<file path="src/rtl/alu64bit.sv">
// alu64bit: 64-bit four-function ALU (NOR, XOR, add, subtract form) built
// from a ripple chain of one-bit slices, with the result and carry-out
// captured in an asynchronously reset output register (1-cycle latency).

// One-bit ALU slice: computes this bit of the result and the carry onward.
module alu64bit_slice (
   input  logic       a,
   input  logic       b,
   input  logic       c,
   input  logic [1:0] op,
   output logic       s,
   output logic       co
);

   logic b_eff;
   logic arith;

   // Subtract form inverts b; the carry chain is only active for arithmetic.
   always_comb begin
      arith = op[1];
      b_eff = (op == 2'b11) ? ~b : b;
      s     = 1'b0;
      co    = 1'b0;
      case (op)
         2'b00: s = ~(a | b);
         2'b01: s = a ^ b;
         default: begin
            s  = a ^ b_eff ^ c;
            co = arith & ((a & b_eff) | (a & c) | (b_eff & c));
         end
      endcase
   end

endmodule

// Top level: 64 slices in a ripple chain, then the output register.
module alu64bit (
   input  logic        clk,
   input  logic        rst,
   input  logic        cin,
   input  logic [63:0] a,
   input  logic [63:0] b,
   input  logic [1:0]  op,
   output logic [63:0] s,
   output logic        cout
);

   // carry[i] feeds slice i; carry[64] is the carry out of slice 63.
   logic [64:0] carry;
   logic [63:0] s_next;
   logic        cout_next;
   logic [63:0] s_reg;
   logic        cout_reg;

   assign carry[0] = cin;

   genvar gi;
   generate
      for (gi = 0; gi < 64; gi = gi + 1) begin : g_slice
         alu64bit_slice u_slice (
            .a  (a[gi]),
            .b  (b[gi]),
            .c  (carry[gi]),
            .op (op),
            .s  (s_next[gi]),
            .co (carry[gi+1])
         );
      end
   endgenerate

   // Carry-out is meaningful only for the arithmetic ops; logic ops force 0.
   always_comb begin
      cout_next = op[1] ? carry[64] : 1'b0;
   end

   // Output register: reset clears immediately, otherwise load every edge.
   always_ff @(posedge clk or posedge rst) begin
      if (rst) begin
         s_reg    <= 64'h0;
         cout_reg <= 1'b0;
      end else begin
         s_reg    <= s_next;
         cout_reg <= cout_next;
      end
   end

   assign s    = s_reg;
   assign cout = cout_reg;

endmodule

</file>
<file path="config.mk">
export PLATFORM = asap7
export DESIGN_NAME = alu64bit
export DESIGN_NICKNAME = d
export VERILOG_FILES = /design/src/rtl/alu64bit.sv
export SDC_FILE = /design/constraint.sdc
export NUM_CORES = 1
export LEC_CHECK = 0
export ABC_AREA = 1
export BUFFER_PORTS_ARGS = -buffer_cell BUFx2_ASAP7_75t_R
export CORE_UTILIZATION = 35
export CORNER = BC
export DETAILED_ROUTE_END_ITERATION = 16
export HOLD_SLACK_MARGIN = 8.0
export PLACE_DENSITY = 0.65
export REMOVE_ABC_BUFFERS = 1
export SLEW_MARGIN = 5
export SYNTH_ARGS = -nofsm -noshare
export SYNTH_HDL_FRONTEND = slang
export SYNTH_SLANG_ARGS = --single-unit
export TNS_END_PERCENT = 1
</file>
<file path="constraint.sdc">
# times in ps, capacitances in fF
create_clock -name clk -period 3990 [get_ports clk]
set_input_delay 399 -clock clk [delete_from_list [all_inputs] [get_ports clk]]
set_output_delay 399 -clock clk [all_outputs]
set_load 5 [all_outputs]
</file>
==> results.cfg, run 1 <==
[setup_path]
arrival_ps = 1708
crit_path_end_kind = flip-flop
crit_type = input port to flip-flop
start_kind = input port
cp_slowest_cell = NAND2x2
path_max_fanout = 70
cpPeakStageDelay_ps = 92
crit_path_frequent_cell = OAI21x1
required_ps = 4023

[timing]
max-slew-margin-rel_pct = 26.59
rsz0062_at_grt = false
report.final.slew_viol_count = 0
fin_tns_setup_ps = 0
timing.fmax_mhz = 597.0
worstMarginPinSlew_ps = 234.9
setup_slack_ps = 2315
setup_viol = 0
timing.final.crit_share_pct = 41.98
hold_viol = 0
whs_ps = 381.0
finalCriticalPeriod_ps = 1675

[synth]
syn-cell-area_um2 = 107.5
yosysWarnings = 1
synthSimpleGateAreaFrac_pct = 28.37
synth_comb_area_leader = simple AND/OR/NAND/NOR gates
synth_area_per_cell_um2 = 0.1076
synth_compound_area_share_pct = 17.18
synthAdderAreaFrac_pct = 7.880
ys_types = 26
ys_ff_latch = 65
syn_inst = 999
ys_seq_area_share_pct = 22.92
synth_xor_area_share_pct = 9.548

[route]
via_count = 8733
drt-pass1-iter-count = 3
antenna_left = 0
drc_errors = 0
route.m3.wl_um = 1112
m2_length_um = 870
routed_via_density = 6.333
drt_iter0_markers = 86
totalWireLength_um = 2337
wl_m4_um = 217
wl_per_cell_um = 1.695

[placed_design]
gp_congestion = 0.5263
port-buffer-count = 197
place_ws_ps = 2264
dp.cells = 1363
placed_cell_area_um2 = 126.4
dp_hpwl_um = 1767

[floorplan]
die_area_um2 = 381.2
coreArea_um2 = 302.3
start_util_pct = 35.56
row_count = 64
die_height_um = 19.53
io_pins = 198
fp.dieW_um = 19.53

[status]
status = completed

[cts]
htreeDepth = 3
hold_buffers = 0
path_clk_slew_ps = 18
clock_path_buffers = 2
cts_setup_buffers = 0
clock-sinks = 65
cts_buffers = 9
cts_tree = built
ctsRootBufferMaster = BUFx4
cts_resized = 0

[layout]
antenna_cells = 0
largest_reg_flops = 64
drive_gt1_share_pct = 37.97
areaGrowthSynthToFinish_pct = 19.26
final_util_pct = 42.40
stdcell_area_um2 = 128.2
instances_no_fill = 1379
final_nets = 1380

[pwr]
p_clk_share_pct = 19.3
peakVddDrop_uv = 148.2
swShare_pct = 40.59
internal-power_mw = 0.06240
seqPwrFrac_pct = 25.7
p_comb_share_pct = 55.0
switchingPower_mw = 0.04269
power_mw = 0.1052
p_per_area_nw_per_um2 = 820.4
p_leak_nw = 77.29

[global_routing]
grt_overflow = 0
globalRouteTotalUtil_pct = 7.543
grt_pass1_wl_um = 3765
grt_pass1_vias = 8306
grt_max_degree = 71

[run]
drv_cap = 0

[worst_hold_path]
hold_path.class = input port to flip-flop
Yosys cell counts:
| cell | instances | area, µm² |
|---|---|---|
| NAND2x1 | 64 | 5.599 |
| NOR2x1 | 36 | 3.149 |
| AND2x2 | 62 | 5.424 |
| NAND3x1 | 32 | 5.132 |
| AO21x2 | 1 | 0.1021 |
| AND3x1 | 2 | 0.1750 |
| BUFx6f | 2 | 0.2916 |
| AOI21x1 | 33 | 3.849 |
| FAx1 | 1 | 0.2041 |
| OA21x2 | 4 | 0.4082 |
| BUFx12f | 1 | 0.2624 |
| BUFx2 | 25 | 1.823 |
| XOR2x2 | 64 | 10.26 |
| OAI21x1 | 34 | 3.966 |
| OR2x2 | 60 | 5.249 |
| INVx1 | 291 | 12.73 |
| NOR2x2 | 1 | 0.1458 |
| NAND2x2 | 2 | 0.2916 |
| AO221x1 | 1 | 0.1458 |
| AO32x1 | 61 | 7.115 |
| MAJx2 | 63 | 8.267 |
| TIEHIx1 | 1 | 0.04374 |
| AO21x1 | 31 | 2.712 |
| OR3x1 | 61 | 5.336 |
| AOI211x1 | 1 | 0.1750 |
| DFFASRHQNx1 | 65 | 24.64 |
layout by cell type, fill, tap and decap left out, drive strengths merged:
master | Yosys | layout
INV | 291 | 292
BUF | 28 | 215
NAND2 | 66 | 66
DFFASRHQN | 65 | 65
TIEHI | 1 | 65
XOR2 | 64 | 64
MAJ | 63 | 63
AND2 | 62 | 62
OR3 | 61 | 61
AO32 | 61 | 61
OR2 | 60 | 60
NOR2 | 37 | 37
OAI21 | 34 | 34
AOI21 | 33 | 33
NAND3 | 32 | 32
AO21 | 32 | 32
OA21 | 4 | 4
AND3 | 2 | 2
AO221 | 1 | 1
AOI211 | 1 | 1
FA | 1 | 1
critical path, delay by kind of cell:
kind	cells	cell delay, ps
and+or+nand+nor	2	105
buffers and inverters	3	119
AOI/OAI and AO/OA	65	1033
metal layers:
metal	vias to the layer above	GRT usage [%]	share of wire, %
M4	121	2.565	9.3
M1	3556	-	-
M3	413	15.35	48
M7	-	0	0
M6	0	0	0
M2	4641	15.77	37
M5	2	3.135	5.8
final timing paths:
check                       from  endpoint  slack [ps]  depth (start not counted)
setup / recovery           op[1]     s[63]        2315                         70
min in group asynchronous    rst     s[28]         404                          2
max in group asynchronous    rst      s[6]        3543                          2
hold / removal             b[31]     s[31]         381                          3
kinds of logic (layout without fill, tap and decap cells):
family,Yosys count,in the layout
AO/OA/AOI/OAI,166,166
flip-flops,65,65
buffers and inverters,319,507
adder cells (fa/ha/maj),64,64
other,1,65
AND/OR/NAND/NOR,320,320
XOR/XNOR,64,64
power groups by stage:
| stage | clock network, mW | registers (mW) | logic, mW |
|---|---|---|---|
| 2_1_floorplan | 0 | 0.0274 | 0.0458 |
| 3_3_place_gp | 0 | 0.0276 | 0.0575 |
| 3_5_place_dp | 0 | 0.0276 | 0.0582 |
| 4_1_cts | 0.0208 | 0.0270 | 0.0583 |
| 5_1_grt | 0.0216 | 0.0272 | 0.0606 |
| 6_report | 0.0203 | 0.0270 | 0.0578 |
layout make-up:
cell class	instances	area [µm²]
fill	1608	174.1
clock inverter	1	0.07290
tie	65	2.843
timing repair buffer	200	14.62
inverter	291	12.74
multi-input combinational	614	67.77
tap	128	3.732
sequential	65	24.64
clock buffer	15	1.779
Note: power is estimated with default switching activity, not from simulation.
==> run 2: changes to the inputs <==
--- a/config.mk
+++ b/config.mk
@@ -11,7 +11,7 @@
 export CORNER = BC
 export DETAILED_ROUTE_END_ITERATION = 16
 export HOLD_SLACK_MARGIN = 8.0
-export PLACE_DENSITY = 0.65
+export PLACE_DENSITY = 0.67
 export REMOVE_ABC_BUFFERS = 1
 export SLEW_MARGIN = 5
 export SYNTH_ARGS = -nofsm -noshare
==> constraint.sdc (replaced) <==
# times in ps, capacitances in fF
create_clock -name clk -period 1500 [get_ports clk]
set_input_delay 150 -clock clk [delete_from_list [all_inputs] [get_ports clk]]
set_output_delay 150 -clock clk [all_outputs]
set_load 5 [all_outputs]
==> results.cfg, run 2 (synthesis gave the netlist of run 1 again) <==
[route]
drc_errors = 0
wl_per_cell_um = 1.711
antenna_left = 0
totalWireLength_um = 2358
drt_iter0_markers = 104
drt-pass1-iter-count = 4
via_count = 8679
routed_via_density = 6.298

[cts]
htreeDepth = 3
hold_buffers = 0
cts_tree = built
clock-sinks = 65
path_clk_slew_ps = 17
cts_buffers = 9
ctsRootBufferMaster = BUFx4
cts_setup_buffers = 0
cts_resized = 0
clock_path_buffers = 2

[global_routing]
grt_pass1_wl_um = 3745
grt_overflow = 0
grt_pass1_vias = 8213
globalRouteTotalUtil_pct = 7.567
grt_max_degree = 66

[layout]
fillerInstances = 1635
final_util_pct = 42.39
multi_input_area_um2 = 67.83
final_cell_mix = 290 x INVx1, 200 x BUFx2, 65 x DFFASRHQNx1, 65 x TIEHIx1
areaGrowthSynthToFinish_pct = 19.23
mostFrequentLayoutCell = INVx1
regArea_um2 = 24.64
drive_gt1_share_pct = 38.00
final_nets = 1379
largest_reg_flops = 64
antenna_cells = 0

[floorplan]
io_pins = 198
start_util_pct = 35.56
die_area_um2 = 381.2
row_count = 64
die_height_um = 19.53
fp.dieW_um = 19.53
coreArea_um2 = 302.3

[timing]
worstMarginPinSlew_ps = 264.8
setup_viol = 0
max-slew-margin-rel_pct = 17.25
rsz0062_at_grt = false
report.final.slew_viol_count = 0
fin_tns_setup_ps = 0
finalCriticalPeriod_ps = 1347
hold_viol = 0
timing.fmax_mhz = 742.7
timing.final.crit_share_pct = 89.77

[setup_path]
crit_path_frequent_cell = OAI21x1
arrival_ps = 1380
cpPeakStageDelay_ps = 77
required_ps = 1534
path_max_fanout = 29
cp_slowest_cell = NAND2x2
crit_path_end_kind = flip-flop
crit_type = input port to flip-flop
start_kind = input port

[pwr]
p_per_area_nw_per_um2 = 2184
peakVddDrop_uv = 377.4
p_leak_nw = 77.26

[status]
status = completed

[placed_design]
dp_hpwl_um = 1804
gp_congestion = 0.5388
port-buffer-count = 197

[run]
drv_cap = 0

[worst_hold_path]
hold_path.class = input port to flip-flop
run 2: cell count changes in the layout (fill, tap and decap cells not counted):
| cell | before | now |
|---|---|---|
| NOR2x2 | 2 | 3 |
| BUFx3 | 3 | 2 |
| NOR2x1 | 35 | 34 |
run 2: cell type report:
class | count | area share (%)
Timing Repair Buffer | 199 | 11.34
Clock buffer | 15 | 1.388
Inverter | 291 | 9.942
Sequential cell | 65 | 19.22
Clock inverter | 1 | 0.05688
Multi-Input combinational cell | 614 | 52.92
Tap cell | 128 | 2.912
Tie cell | 65 | 2.218
run 2: final timing paths:
check | from | endpoint | slack, ps | cells past startpoint
setup / recovery | op[1] | s[63] | 153 | 68
hold / removal | b[9] | s[9] | 132 | 3
max in group asynchronous | rst | s[35] | 1291 | 2
min in group asynchronous | rst | s[31] | 141 | 2
run 2: power by group:
part	total [mW]	internal [mW]	leakage [nW]	switching (mW)
logic	0.154	0.0682	68.1	0.0857
clock network	0.0540	0.0290	1.47	0.0250
registers	0.0719	0.0687	7.74	0.00323
run 2: per-stage QoR:
step           hold slack, ps  area, µm²  std cells  power [mW]  setup WS (ps)
2_1_floorplan           149.6      107.9       1035      0.1947          204.6
3_5_place_dp            183.9      126.3       1362      0.2281          94.52
3_3_place_gp            184.0      126.3       1362      0.2265          113.1
6_report                132.0      128.2       1378      0.2800          153.5
4_1_cts                 129.1      128.2       1378      0.2823          148.9
5_1_grt                 127.9      128.2       1378      0.2910          92.13
run 2: critical path, delay by kind of cell:
kind            cells  cell delay, ps
buf+inv             1              31
xor+xnor            1              44
compound gates     64            1019
fa+ha+maj           1              28
simple gates        1              77
run 2: metal layers:
metal | vias to the layer above | GRT usage (%) | wire (µm)
M1 | 3554 | - | -
M2 | 4512 | 16.12 | 865
M3 | 496 | 14.98 | 1101
M4 | 115 | 3.135 | 266
M5 | 2 | 2.784 | 123
M6 | 0 | 0 | 0
M7 | - | 0 | 0
